$ cat src/rtl/uart_transceiver.sv
`timescale 1ns/1ps
// uart_transceiver
// Full-duplex UART with elaboration-time frame format: DATA_BITS data bits
// (LSB first), optional odd/even parity and one or two transmitted stop bits.
// Bit period is CPB = CLK_HZ / BAUD_RATE clock cycles.
//
// Ports:
//   clk_in, rst_n_in          system clock, asynchronous active-low reset
//   tx_data_in/tx_valid_in    word to send, taken when tx_ready_out is high
//   tx_ready_out              transmitter idle
//   tx_wire_out               serial TX line, idle high
//   rx_wire_in                serial RX line, asynchronous to clk_in
//   rx_data_out               last received word (held between pulses)
//   rx_valid_out              one-cycle pulse per received frame
//   rx_parity_err_out         parity mismatch on the pulsed frame
//   rx_frame_err_out          first stop bit sampled low on the pulsed frame
//   loopback_in               only when UART_LOOPBACK_EN is defined: routes the
//                             internal TX bit into the receiver and holds
//                             tx_wire_out high
//
// Optional build macro: UART_LOOPBACK_EN
module uart_transceiver #(
  parameter int CLK_HZ    = 100_000_000,
  parameter int BAUD_RATE = 115_200,
  parameter int DATA_BITS = 8,
  parameter int PARITY    = 0,
  parameter int STOP_BITS = 1
) (
  input  logic                 clk_in,
  input  logic                 rst_n_in,
`ifdef UART_LOOPBACK_EN
  input  logic                 loopback_in,
`endif
  input  logic [DATA_BITS-1:0] tx_data_in,
  input  logic                 tx_valid_in,
  output logic                 tx_ready_out,
  output logic                 tx_wire_out,
  input  logic                 rx_wire_in,
  output logic [DATA_BITS-1:0] rx_data_out,
  output logic                 rx_valid_out,
  output logic                 rx_parity_err_out,
  output logic                 rx_frame_err_out
);

  localparam int CPB   = CLK_HZ / BAUD_RATE;
  localparam int HALF  = CPB / 2;
  localparam int CNT_W = $clog2(STOP_BITS * CPB) + 1;
  localparam int IDX_W = $clog2(DATA_BITS);

  generate
    if (CPB < 4) begin : g_bad_cpb
      $error("uart_transceiver: CLK_HZ/BAUD_RATE must be at least 4");
    end
    if (DATA_BITS < 5 || DATA_BITS > 9) begin : g_bad_width
      $error("uart_transceiver: DATA_BITS must be 5..9");
    end
    if (PARITY < 0 || PARITY > 2) begin : g_bad_parity
      $error("uart_transceiver: PARITY must be 0, 1 or 2");
    end
    if (STOP_BITS < 1 || STOP_BITS > 2) begin : g_bad_stop
      $error("uart_transceiver: STOP_BITS must be 1 or 2");
    end
  endgenerate

  logic loopback_active;
`ifdef UART_LOOPBACK_EN
  assign loopback_active = loopback_in;
`else
  assign loopback_active = 1'b0;
`endif

  // ---------------------------------------------------------------- TX
  typedef enum logic [2:0] {TX_IDLE, TX_START, TX_DATA, TX_PARITY, TX_STOP} tx_state_t;

  tx_state_t              tx_state_reg;
  logic [CNT_W-1:0]       tx_cnt_reg;
  logic [IDX_W-1:0]       tx_idx_reg;
  logic [DATA_BITS-1:0]   tx_shift_reg;
  logic                   tx_par_reg;
  logic                   tx_wire_reg;
  logic                   tx_ready_reg;

  // Every bit boundary lands on an edge t0 + k*CPB after the accepting edge:
  // the counter is loaded with CPB-1 and the next bit is driven when it hits 0.
  always_ff @(posedge clk_in or negedge rst_n_in) begin
    if (!rst_n_in) begin
      tx_state_reg <= TX_IDLE;
      tx_cnt_reg   <= '0;
      tx_idx_reg   <= '0;
      tx_shift_reg <= '0;
      tx_par_reg   <= 1'b0;
      tx_wire_reg  <= 1'b1;
      tx_ready_reg <= 1'b0;
    end else if (tx_state_reg == TX_IDLE) begin
      if (!tx_ready_reg) begin
        // only reachable straight after reset release
        tx_ready_reg <= 1'b1;
      end else if (tx_valid_in) begin
        tx_shift_reg <= tx_data_in;
        tx_par_reg   <= (PARITY == 1) ? ~^tx_data_in : ^tx_data_in;
        tx_wire_reg  <= 1'b0;
        tx_ready_reg <= 1'b0;
        tx_cnt_reg   <= CNT_W'(CPB - 1);
        tx_state_reg <= TX_START;
      end
    end else if (tx_cnt_reg != '0) begin
      tx_cnt_reg <= tx_cnt_reg - 1'b1;
    end else begin
      case (tx_state_reg)
        TX_START: begin
          tx_wire_reg  <= tx_shift_reg[0];
          tx_shift_reg <= tx_shift_reg >> 1;
          tx_idx_reg   <= '0;
          tx_cnt_reg   <= CNT_W'(CPB - 1);
          tx_state_reg <= TX_DATA;
        end
        TX_DATA: begin
          if (tx_idx_reg == IDX_W'(DATA_BITS - 1)) begin
            if (PARITY != 0) begin
              tx_wire_reg  <= tx_par_reg;
              tx_cnt_reg   <= CNT_W'(CPB - 1);
              tx_state_reg <= TX_PARITY;
            end else begin
              tx_wire_reg  <= 1'b1;
              tx_cnt_reg   <= CNT_W'(STOP_BITS * CPB - 1);
              tx_state_reg <= TX_STOP;
            end
          end else begin
            tx_wire_reg  <= tx_shift_reg[0];
            tx_shift_reg <= tx_shift_reg >> 1;
            tx_idx_reg   <= tx_idx_reg + 1'b1;
            tx_cnt_reg   <= CNT_W'(CPB - 1);
          end
        end
        TX_PARITY: begin
          tx_wire_reg  <= 1'b1;
          tx_cnt_reg   <= CNT_W'(STOP_BITS * CPB - 1);
          tx_state_reg <= TX_STOP;
        end
        TX_STOP: begin
          tx_ready_reg <= 1'b1;
          tx_state_reg <= TX_IDLE;
        end
        default: tx_state_reg <= TX_IDLE;
      endcase
    end
  end

  assign tx_ready_out = tx_ready_reg;
  assign tx_wire_out  = tx_wire_reg | loopback_active;

  // ---------------------------------------------------------------- RX
  typedef enum logic [2:0] {RX_IDLE, RX_START, RX_DATA, RX_PARITY, RX_STOP, RX_WAIT_IDLE} rx_state_t;

  logic                   rx_line;
  logic                   rx_sync1_reg;
  logic                   rx_sync2_reg;
  rx_state_t              rx_state_reg;
  logic [CNT_W-1:0]       rx_cnt_reg;
  logic [IDX_W-1:0]       rx_idx_reg;
  logic [DATA_BITS-1:0]   rx_shift_reg;
  logic                   rx_par_reg;
  logic [DATA_BITS-1:0]   rx_data_reg;
  logic                   rx_valid_reg;
  logic                   rx_perr_reg;
  logic                   rx_ferr_reg;

  assign rx_line = loopback_active ? tx_wire_reg : rx_wire_in;

  always_ff @(posedge clk_in or negedge rst_n_in) begin
    if (!rst_n_in) begin
      rx_sync1_reg <= 1'b1;
      rx_sync2_reg <= 1'b1;
      rx_state_reg <= RX_IDLE;
      rx_cnt_reg   <= '0;
      rx_idx_reg   <= '0;
      rx_shift_reg <= '0;
      rx_par_reg   <= 1'b0;
      rx_data_reg  <= '0;
      rx_valid_reg <= 1'b0;
      rx_perr_reg  <= 1'b0;
      rx_ferr_reg  <= 1'b0;
    end else begin
      rx_sync1_reg <= rx_line;
      rx_sync2_reg <= rx_sync1_reg;
      rx_valid_reg <= 1'b0;
      case (rx_state_reg)
        RX_IDLE: begin
          if (!rx_sync2_reg) begin
            rx_cnt_reg   <= CNT_W'(HALF - 1);
            rx_state_reg <= RX_START;
          end
        end
        // after a break, hold off until the line is released so one long
        // low period yields exactly one (errored) frame
        RX_WAIT_IDLE: begin
          if (rx_sync2_reg) rx_state_reg <= RX_IDLE;
        end
        default: begin
          if (rx_cnt_reg != '0) begin
            rx_cnt_reg <= rx_cnt_reg - 1'b1;
          end else begin
            case (rx_state_reg)
              RX_START: begin
                if (rx_sync2_reg) begin
                  rx_state_reg <= RX_IDLE;  // glitch shorter than half a bit
                end else begin
                  rx_idx_reg   <= '0;
                  rx_cnt_reg   <= CNT_W'(CPB - 1);
                  rx_state_reg <= RX_DATA;
                end
              end
              RX_DATA: begin
                rx_shift_reg <= {rx_sync2_reg, rx_shift_reg[DATA_BITS-1:1]};
                rx_cnt_reg   <= CNT_W'(CPB - 1);
                if (rx_idx_reg == IDX_W'(DATA_BITS - 1))
                  rx_state_reg <= (PARITY != 0) ? RX_PARITY : RX_STOP;
                else
                  rx_idx_reg <= rx_idx_reg + 1'b1;
              end
              RX_PARITY: begin
                rx_par_reg   <= rx_sync2_reg;
                rx_cnt_reg   <= CNT_W'(CPB - 1);
                rx_state_reg <= RX_STOP;
              end
              RX_STOP: begin
                rx_valid_reg <= 1'b1;
                rx_data_reg  <= rx_shift_reg;
                // odd mode expects the XOR of data and parity to be 1
                rx_perr_reg  <= (PARITY != 0) &&
                                ((^rx_shift_reg ^ rx_par_reg) != (PARITY == 1));
                rx_ferr_reg  <= ~rx_sync2_reg;
                rx_state_reg <= rx_sync2_reg ? RX_IDLE : RX_WAIT_IDLE;
              end
              default: rx_state_reg <= RX_IDLE;
            endcase
          end
        end
      endcase
    end
  end

  assign rx_data_out       = rx_data_reg;
  assign rx_valid_out      = rx_valid_reg;
  assign rx_parity_err_out = rx_perr_reg;
  assign rx_frame_err_out  = rx_ferr_reg;

endmodule

$ cat config.mk
export PLATFORM = ihp-sg13g2
export DESIGN_NAME = uart_transceiver
export DESIGN_NICKNAME = d
export VERILOG_FILES = /design/src/rtl/uart_transceiver.sv
export SDC_FILE = /design/constraint.sdc
export NUM_CORES = 1
export LEC_CHECK = 0
export BUFFER_PORTS_ARGS = -buffer_cell sg13g2_buf_2
export CAP_MARGIN = 20
export CORE_MARGIN = 20
export CORE_UTILIZATION = 40
export CTS_CLUSTER_SIZE = 7
export DETAILED_ROUTE_END_ITERATION = 8
export RECOVER_POWER = 50
export SLEW_MARGIN = 15
export SYNTH_ARGS = -nofsm -noshare
export SYNTH_HDL_FRONTEND = slang
export SYNTH_SLANG_ARGS = --single-unit
$ cat constraint.sdc
create_clock -name clk_in -period 1.62 [get_ports clk_in]
set_input_delay 0.243 -clock clk_in [delete_from_list [all_inputs] [get_ports clk_in]]
set_output_delay 0.243 -clock clk_in [all_outputs]
set_load 0.03 [all_outputs]
==> results.cfg, run 1 <==
[status]
status = finished, violations left
violations = fanout limit

[drt]
wire_per_inst_um = 22.9
vias = 2403
routed-wl-metal4_um = 145
final_antenna_net_count = 0
wl_um = 8660
route.detailed.drc = 0
detail_route.first_pass.iterations = 4
wl_metal3_um = 3910
drt-initial-drc-count = 157
via_per_inst = 6.34
metal2Wirelength_um = 4610

[grt]
grt_max_degree = 17
grt_pass1_vias = 2474
track_usage_pct = 4.92
grt_pass1_wl_um = 14800
grt.overflow.total = 0
antenna_found_initial = 0

[clock_tree]
h-tree-depth = 4
cts_setup_buffers = 0
cts_resized = 0
cts.reportedPaths.clkPinSlew_ns = 0.03
cts_tree = built
clockBufferDepth = 2
clockRootBuffer = buf_4
ctsHoldBuffers = 0
clock-sinks = 64
clock_latency_ns = 0.33
cts_buffers = 17

[placement]
placement.io_buffers = 23
dpl-instance-area_sq_um = 6070
gp_congestion = 0.479
place_hpwl_um = 6540
dp.cells = 361

[layout]
final_nets = 393
syn2layout_area_growth_pct = 11.6
design_area_sq_um = 6470
fin_cells = 379
drive_gt1_share_pct = 13.2
antenna_cells = 0

[sta]
rsz0062_at_grt = false
slew_viol_final = 0
hold_viol_final = 0
period_needed_ns = 1.43
fin_skew_ns = 0.00551
worst_slew_margin_rel_pct = 86.6
post-route-period-util_pct = 88.1
drv_fanout = 1
setup_violations = 0
tns_ns = 0
worst_pin_slew_ns = 0.336
fmax_ghz = 0.700

[die]
core_region_area_sq_um = 14100
die_height_um = 160
nWellTaps = 0
die-width_um = 160
rows = 31
initial_core_util_pct = 41.2
die-area_sq_um = 25700
io_pins = 25

[critical_path]
crit_chain = nor4_2, nand4_1, o21ai_1, a21o_1, mux2_1
rrSetupSlack_ns = 0.19
crit_family = simple AND/OR/NAND/NOR gates
crit_fanout = 8
worst_setup_path_start_kind = flip-flop
worstSetupPathDepth = 5
startpoint = tx_cnt_reg[0]
worst-setup-path-type = flip-flop to flip-flop
critPathArrivalTime_ns = 1.63
required_ns = 1.83
crit_slowest_cell = nor4_2
r2r_cells = 5
rr_endpoint = tx_shift_reg[3]
endpoint = tx_shift_reg[3]
critPathBufInv = 0
critPathCaptureType = flip-flop
r2r_start = tx_cnt_reg[0]
cpPeakStageDelay_ns = 0.28

[logic_synthesis]
avgSynthCellArea_sq_um = 18.0
yosys-top-cells-area = dfrbpq_1, mux2_1, o21ai_1
synth_area_sq_um = 5800
synth_commonest_cells = dfrbpq_1, o21ai_1, nand2_1
netlist_instances = 322
synth_seq_cells = 64
yosys_most_used_dff = dfrbpq_1
synth_cell_type_count = 30
syn-num-nets = 334
synth.most_common_cell = dfrbpq_1
synth-seq-area-share_pct = 54.1
yosysTopAreaCellShare_pct = 54.1
synth_warnings = 1
yosysTopAreaCell = dfrbpq_1

[min_path]
hold_class = input port to async pin

[pwr]
total_power_mw = 4.65
power_density_nw_per_um2 = 719
p_leak_nw = 511
ir_drop_v = 0.0141

[job]
cap_violations = 0
## per-stage QoR
step                hold slack [ns]  worst slack, ns  util, %
finish                        0.162            0.192     46.0
global route                  0.140           0.0648     46.0
CTS                         0.00166            0.184     46.0
detailed placement            0.188            0.191     43.2
global placement              0.186            0.256     43.2
floorplan                     0.184            0.312        -
## layer usage
| metal | track usage [%] | up-vias | share of wire [%] |
|---|---|---|---|
| Metal5 | 0 | - | 0 |
| Metal4 | 0.0706 | 0 | 1.7 |
| Metal3 | 7.95 | 25 | 45 |
| Metal2 | 12.1 | 1076 | 53 |
| Metal1 | - | 1302 | - |
## cell type report
| class | instances | area, sq um |
|---|---|---|
| clock buffers | 17 | 392 |
| fillers | 814 | 7590 |
| tie cells | 1 | 7.26 |
| inverters | 14 | 76.2 |
| multi-input cells | 229 | 2420 |
| flip-flops and latches | 64 | 3140 |
| repair buffers | 54 | 441 |
## cells by family (layout without fill, tap and decap cells)
logic type	count (synthesis)	after routing	share of synthesized area, %
AND/OR/NAND/NOR	119	119	18.2
multiplexers	32	32	10.3
AO/OA/AOI/OAI	77	77	13.1
other	1	1	0.125
buffers and inverters	28	85	4.04
flip-flops	64	64	54.1
XOR/XNOR	1	1	0.250
## layout by cell type (no fill, tap or decap), drive strengths merged, types with 2 or more instances in the layout
cell type  synthesis  routed
a21o               9       9
a21oi             17      17
a221oi             4       4
a22oi              2       2
and2               7       7
and4               2       2
buf               14      70
dfrbpq            64      64
inv               14      14
mux2              32      32
nand2             29      29
nand2b            11      11
nand3             10      10
nand4              5       5
nor2              20      20
nor2b              2       2
nor3              16      16
nor4               7       7
o21ai             45      45
or2                8       8
or3                2       2
## where the power goes
part / internal [mW] / switching [mW]
clock: 0.741 / 0.411
sequential: 2.58 / 0.169
combinational: 0.370 / 0.381
## how the worst min path moves through the flow
stage	start	end	slack, ns	depth (start not counted)
after floorplan	rx_sync1_reg	rx_sync2_reg	0.18	0
after global placement	rx_sync1_reg	rx_sync2_reg	0.19	0
final	rst_n_in	rx_state_reg[0]	0.16	1
after global routing	rst_n_in	rx_state_reg[0]	0.14	1
after CTS	rx_wire_in	rx_sync1_reg	0.002	2
after detailed placement	rx_sync1_reg	rx_sync2_reg	0.19	0
(Power assumes the default switching activity.)
==> run 2, diff against run 1 <==
- MAX_ROUTING_LAYER: unset -> Metal4
==> run 2 against run 1 <==
The flow still finishes with violations (fanout limit). Clock skew is essentially flat. Clock-buffer cell count is the same. Die area is the same. Combinational power is essentially flat. Worst setup slack gained 0.0028 ns. Largest cell class unchanged. Register-to-register slack is essentially flat. Final cell count is the same. Power is essentially flat. Design area is the same.
==> results.cfg, run 2 (synthesized netlist as in run 1, its figures left out) <==
[sta]
fmax_ghz = 0.702
worst_pin_slew_ns = 0.337
period_needed_ns = 1.43
fin_hold_ws_ns = 0.162
slew_viol_final = 0
fin_skew_ns = 0.00545
post-route-period-util_pct = 88.0
worst_slew_margin_rel_pct = 86.6
tns_ns = 0
setup_violations = 0
rsz0062_at_grt = false
drv_fanout = 1
hold_viol_final = 0

[grt]
use_metal4_pct = 0.0706
grt.overflow.total = 0
busiest_layer = Metal2
grt_use_metal3_pct = 7.90
grt_pass1_wl_um = 14800
track_usage_pct = 6.83
antenna_found_initial = 0
metal2_usage_pct = 12.2
grt_max_degree = 17
grt_pass1_vias = 2487

[critical_path]
critPathBufInv = 0
critPathCaptureType = flip-flop
cpPeakStageDelay_ns = 0.28
crit_chain = nor4_2, nand4_1, o21ai_1, a21o_1, mux2_1
required_ns = 1.83
rrSetupSlack_ns = 0.19
r2r_cells = 5
worst-setup-path-type = flip-flop to flip-flop
critPathArrivalTime_ns = 1.63
crit_fanout = 8
crit_family = simple AND/OR/NAND/NOR gates
r2r_start = tx_cnt_reg[0]
worst_setup_path_start_kind = flip-flop
rr_endpoint = tx_shift_reg[3]
crit_slowest_cell = nor4_2

[job]
cap_violations = 0

[drt]
vias = 2415
wire_per_inst_um = 22.9
route.detailed.drc = 0
via_per_inst = 6.37
detail_route.first_pass.iterations = 4
wl_um = 8660
final_antenna_net_count = 0
drt-initial-drc-count = 171

[die]
die-area_sq_um = 25700
die_height_um = 160
nWellTaps = 0
die-width_um = 160
initial_core_util_pct = 41.2
core_region_area_sq_um = 14100
io_pins = 25
rows = 31

[layout]
multi_input_area_sq_um = 2420
fillers = 814
syn2layout_area_growth_pct = 11.6
design_area_sq_um = 6470
layout_commonest_cell = dfrbpq_1
final_nets = 393
fin_cells = 379
seq_area_sq_um = 3140
mostFrequentLayoutCells = dfrbpq_1, o21ai_1, buf_1
antenna_cells = 0
drive_gt1_share_pct = 13.2

[clock_tree]
cts_tree = built
clock_latency_ns = 0.33
cts_setup_buffers = 0
cts_buffers = 17
clockBufferDepth = 2
ctsHoldBuffers = 0
cts.reportedPaths.clkPinSlew_ns = 0.03
h-tree-depth = 4
cts_resized = 0
clock-sinks = 64
clockRootBuffer = buf_4

[placement]
placement.io_buffers = 23
dpl-instance-area_sq_um = 6070
dp.cells = 361
place_hpwl_um = 6540
gp_congestion = 0.590

[pwr]
p_leak_nw = 511
power_density_nw_per_um2 = 720
total_power_mw = 4.66
ir_drop_v = 0.0142

[status]
status = finished, violations left
violations = fanout limit

[min_path]
hold_class = input port to async pin
[run 2: metrics by stage]
stage          utilization, %  setup WS (ns)
6_report                 46.0          0.195
5_1_grt                  46.0         0.0648
3_5_place_dp             43.2          0.191
4_1_cts                  46.0          0.184
2_1_floorplan               -          0.312
3_3_place_gp             43.2          0.256
[run 2: worst register-to-register path: stages (launching register included)]
cell and delay [ns]:
dfrbpq_1 0.23, nor4_2 0.28, nand4_1 0.18, o21ai_1 0.13, a21o_1 0.28, mux2_1 0.22
[run 2: power by group]
group / internal, mW / switching, mW
Combinational: 0.370 / 0.381
Sequential: 2.58 / 0.167
Clock: 0.742 / 0.415
[run 2: cell type report]
type	count	share of cell area, %
tie	1	0.112
multi-input combinational	229	37.4
sequential	64	48.5
inverter	14	1.18
clock buffer	17	6.06
timing repair buffer	54	6.81
[run 2: per-layer routing]
layer	up-vias	wire length, um
Metal2	1080	4650
Metal5	-	0
Metal3	33	3900
Metal4	0	113
Metal1	1302	-
[run 2: how the worst max path moves through the flow]
stage	to	slack [ns]	from	cells past startpoint
detailed placement	tx_shift_reg[3]	0.19	tx_cnt_reg[0]	5
global route	tx_shift_reg[3]	0.06	tx_cnt_reg[0]	5
global placement	tx_shift_reg[4]	0.26	tx_cnt_reg[0]	5
floorplan	tx_shift_reg[0]	0.31	tx_cnt_reg[0]	6
CTS	tx_shift_reg[3]	0.18	tx_cnt_reg[0]	5
finish	tx_shift_reg[3]	0.19	tx_cnt_reg[0]	5
==> run 3, diff against run 2 <==
- CELL_PAD_IN_SITES_DETAIL_PLACEMENT: unset -> 0
- CELL_PAD_IN_SITES_GLOBAL_PLACEMENT: unset -> 1
- PLACE_DENSITY_LB_ADDON: unset -> 0.1
==> run 3 against run 2 <==
Critical path type unchanged. Highest routed layer unchanged. The run still ends with fanout limit unresolved. Power increased by 0.74%. Sequential share of layout area decreased by 0.15 points. Sequential cell count unchanged. Hold slack improved by 0.0047 ns.
==> results.cfg, run 3 (synthesized netlist as in run 1, its figures left out) <==
[drt]
wire_per_inst_um = 24.3
final_antenna_net_count = 0
vias = 2410
via_per_inst = 6.31
detail_route.first_pass.iterations = 4
route.detailed.drc = 0
drt-initial-drc-count = 69
wl_um = 9270

[layout]
syn2layout_area_growth_pct = 12.0
fillers = 845
mostFrequentLayoutCells = dfrbpq_1, o21ai_1, buf_1
final_nets = 396
layout_commonest_cell = dfrbpq_1
drive_gt1_share_pct = 12.8
antenna_cells = 0
fin_cells = 382

[pwr]
ir_drop_v = 0.00731
power_density_nw_per_um2 = 723
p_leak_nw = 506

[die]
die-width_um = 160
io_pins = 25
initial_core_util_pct = 41.2
rows = 31
nWellTaps = 0
die-area_sq_um = 25700
die_height_um = 160
core_region_area_sq_um = 14100

[placement]
placement.io_buffers = 23
place_hpwl_um = 6810
dp.cells = 364
pre_cts_ws_ns = 0.225
gp_congestion = 0.602

[sta]
worst_pin_slew_ns = 0.262
rsz0062_at_grt = false
hold_viol_final = 0
period_needed_ns = 1.42
setup_violations = 0
setup_slack_ns = 0.205
drv_fanout = 1
fmax_ghz = 0.707
post-route-period-util_pct = 87.4
worst_slew_margin_rel_pct = 89.6
tns_ns = 0
slew_viol_final = 0
fin_skew_ns = 0.00383

[clock_tree]
clockBufferDepth = 2
cts_tree = built
cts_buffers = 17
clock_latency_ns = 0.33
cts_resized = 0
cts_setup_buffers = 0
clockRootBuffer = buf_4
h-tree-depth = 4
cts.reportedPaths.clkPinSlew_ns = 0.03
clock-sinks = 64

[grt]
grt_pass1_vias = 2574
grt_pass1_wl_um = 15500
grt_use_metal3_pct = 9.11
antenna_found_initial = 0
use_metal4_pct = 0.0176
grt.overflow.total = 0
track_usage_pct = 7.33
busiest_layer = Metal2
metal2_usage_pct = 12.3
grt_max_degree = 17

[critical_path]
critPathArrivalTime_ns = 1.63
worst_setup_path_start_kind = flip-flop
rrSetupSlack_ns = 0.20
crit_fanout = 7
critPathCaptureType = flip-flop
worst-setup-path-type = flip-flop to flip-flop
required_ns = 1.84

[job]
cap_violations = 0

[min_path]
hold_class = input port to flip-flop

[status]
violations = fanout limit
status = finished, violations left
[run 3: cell types whose count changed in the layout (fill, tap and decap cells not counted), sizes merged]
cell  previous run  this run
buf             70        73
[run 3: area by class of cell]
| cell class | instances | area (sq um) | share of cell area [%] |
|---|---|---|---|
| timing repair buffer | 57 | 461 | 7.10 |
| tie | 1 | 7.26 | 0.112 |
| sequential | 64 | 3140 | 48.3 |
| multi-input combinational | 229 | 2420 | 37.3 |
| clock buffer | 17 | 392 | 6.04 |
| inverter | 14 | 76.2 | 1.17 |
[run 3: worst paths after layout]
check | endpoint | start | depth (start not counted)
worst min register to register | rx_sync2_reg | rx_sync1_reg | 0
worst max register to register | tx_cnt_reg[7] | tx_cnt_reg[0] | 7
worst max-delay path | tx_cnt_reg[7] | tx_cnt_reg[0] | 7
min in group asynchronous | rx_cnt_reg[6] | rst_n_in | 1
max in group asynchronous | rx_shift_reg[0] | rst_n_in | 3
worst min-delay path | tx_shift_reg[7] | tx_data_in[7] | 3
[run 3: stage by stage]
stage	power (mW)	utilization, %	hold WS (ns)	instance area, sq um
6_report	4.69	46.2	0.167	6490
5_1_grt	4.93	46.2	0.138	6490
4_1_cts	4.73	46.1	0.00255	6490
3_5_place_dp	3.53	43.3	0.184	6090
3_3_place_gp	3.53	43.3	0.187	6090
2_1_floorplan	3.33	-	0.184	5800
[run 3: where the power goes]
| part | internal (mW) | switching, mW |
|---|---|---|
| registers | 2.58 | 0.167 |
| clock network | 0.743 | 0.441 |
| logic | 0.375 | 0.384 |
[run 3: metal layers]
layer,part of all wire [%],routed length [um]
Metal5,0,0
Metal4,0.47,44
Metal3,49,4560
Metal2,50,4670
[run 3: critical path, cell delays in order, from the launching register on]
cell	delay, ns
dfrbpq_1	0.22
nor4_2	0.22
buf_1	0.15
and4_1	0.19
a21oi_1	0.19
buf_1	0.16
o21ai_1	0.06
a21o_1	0.12
[run 3: what timing repair did]
action                     4_1_cts  5_1_grt
setup endpoints to repair        0        0
hold endpoints to repair         0        1
hold buffers                     0        1
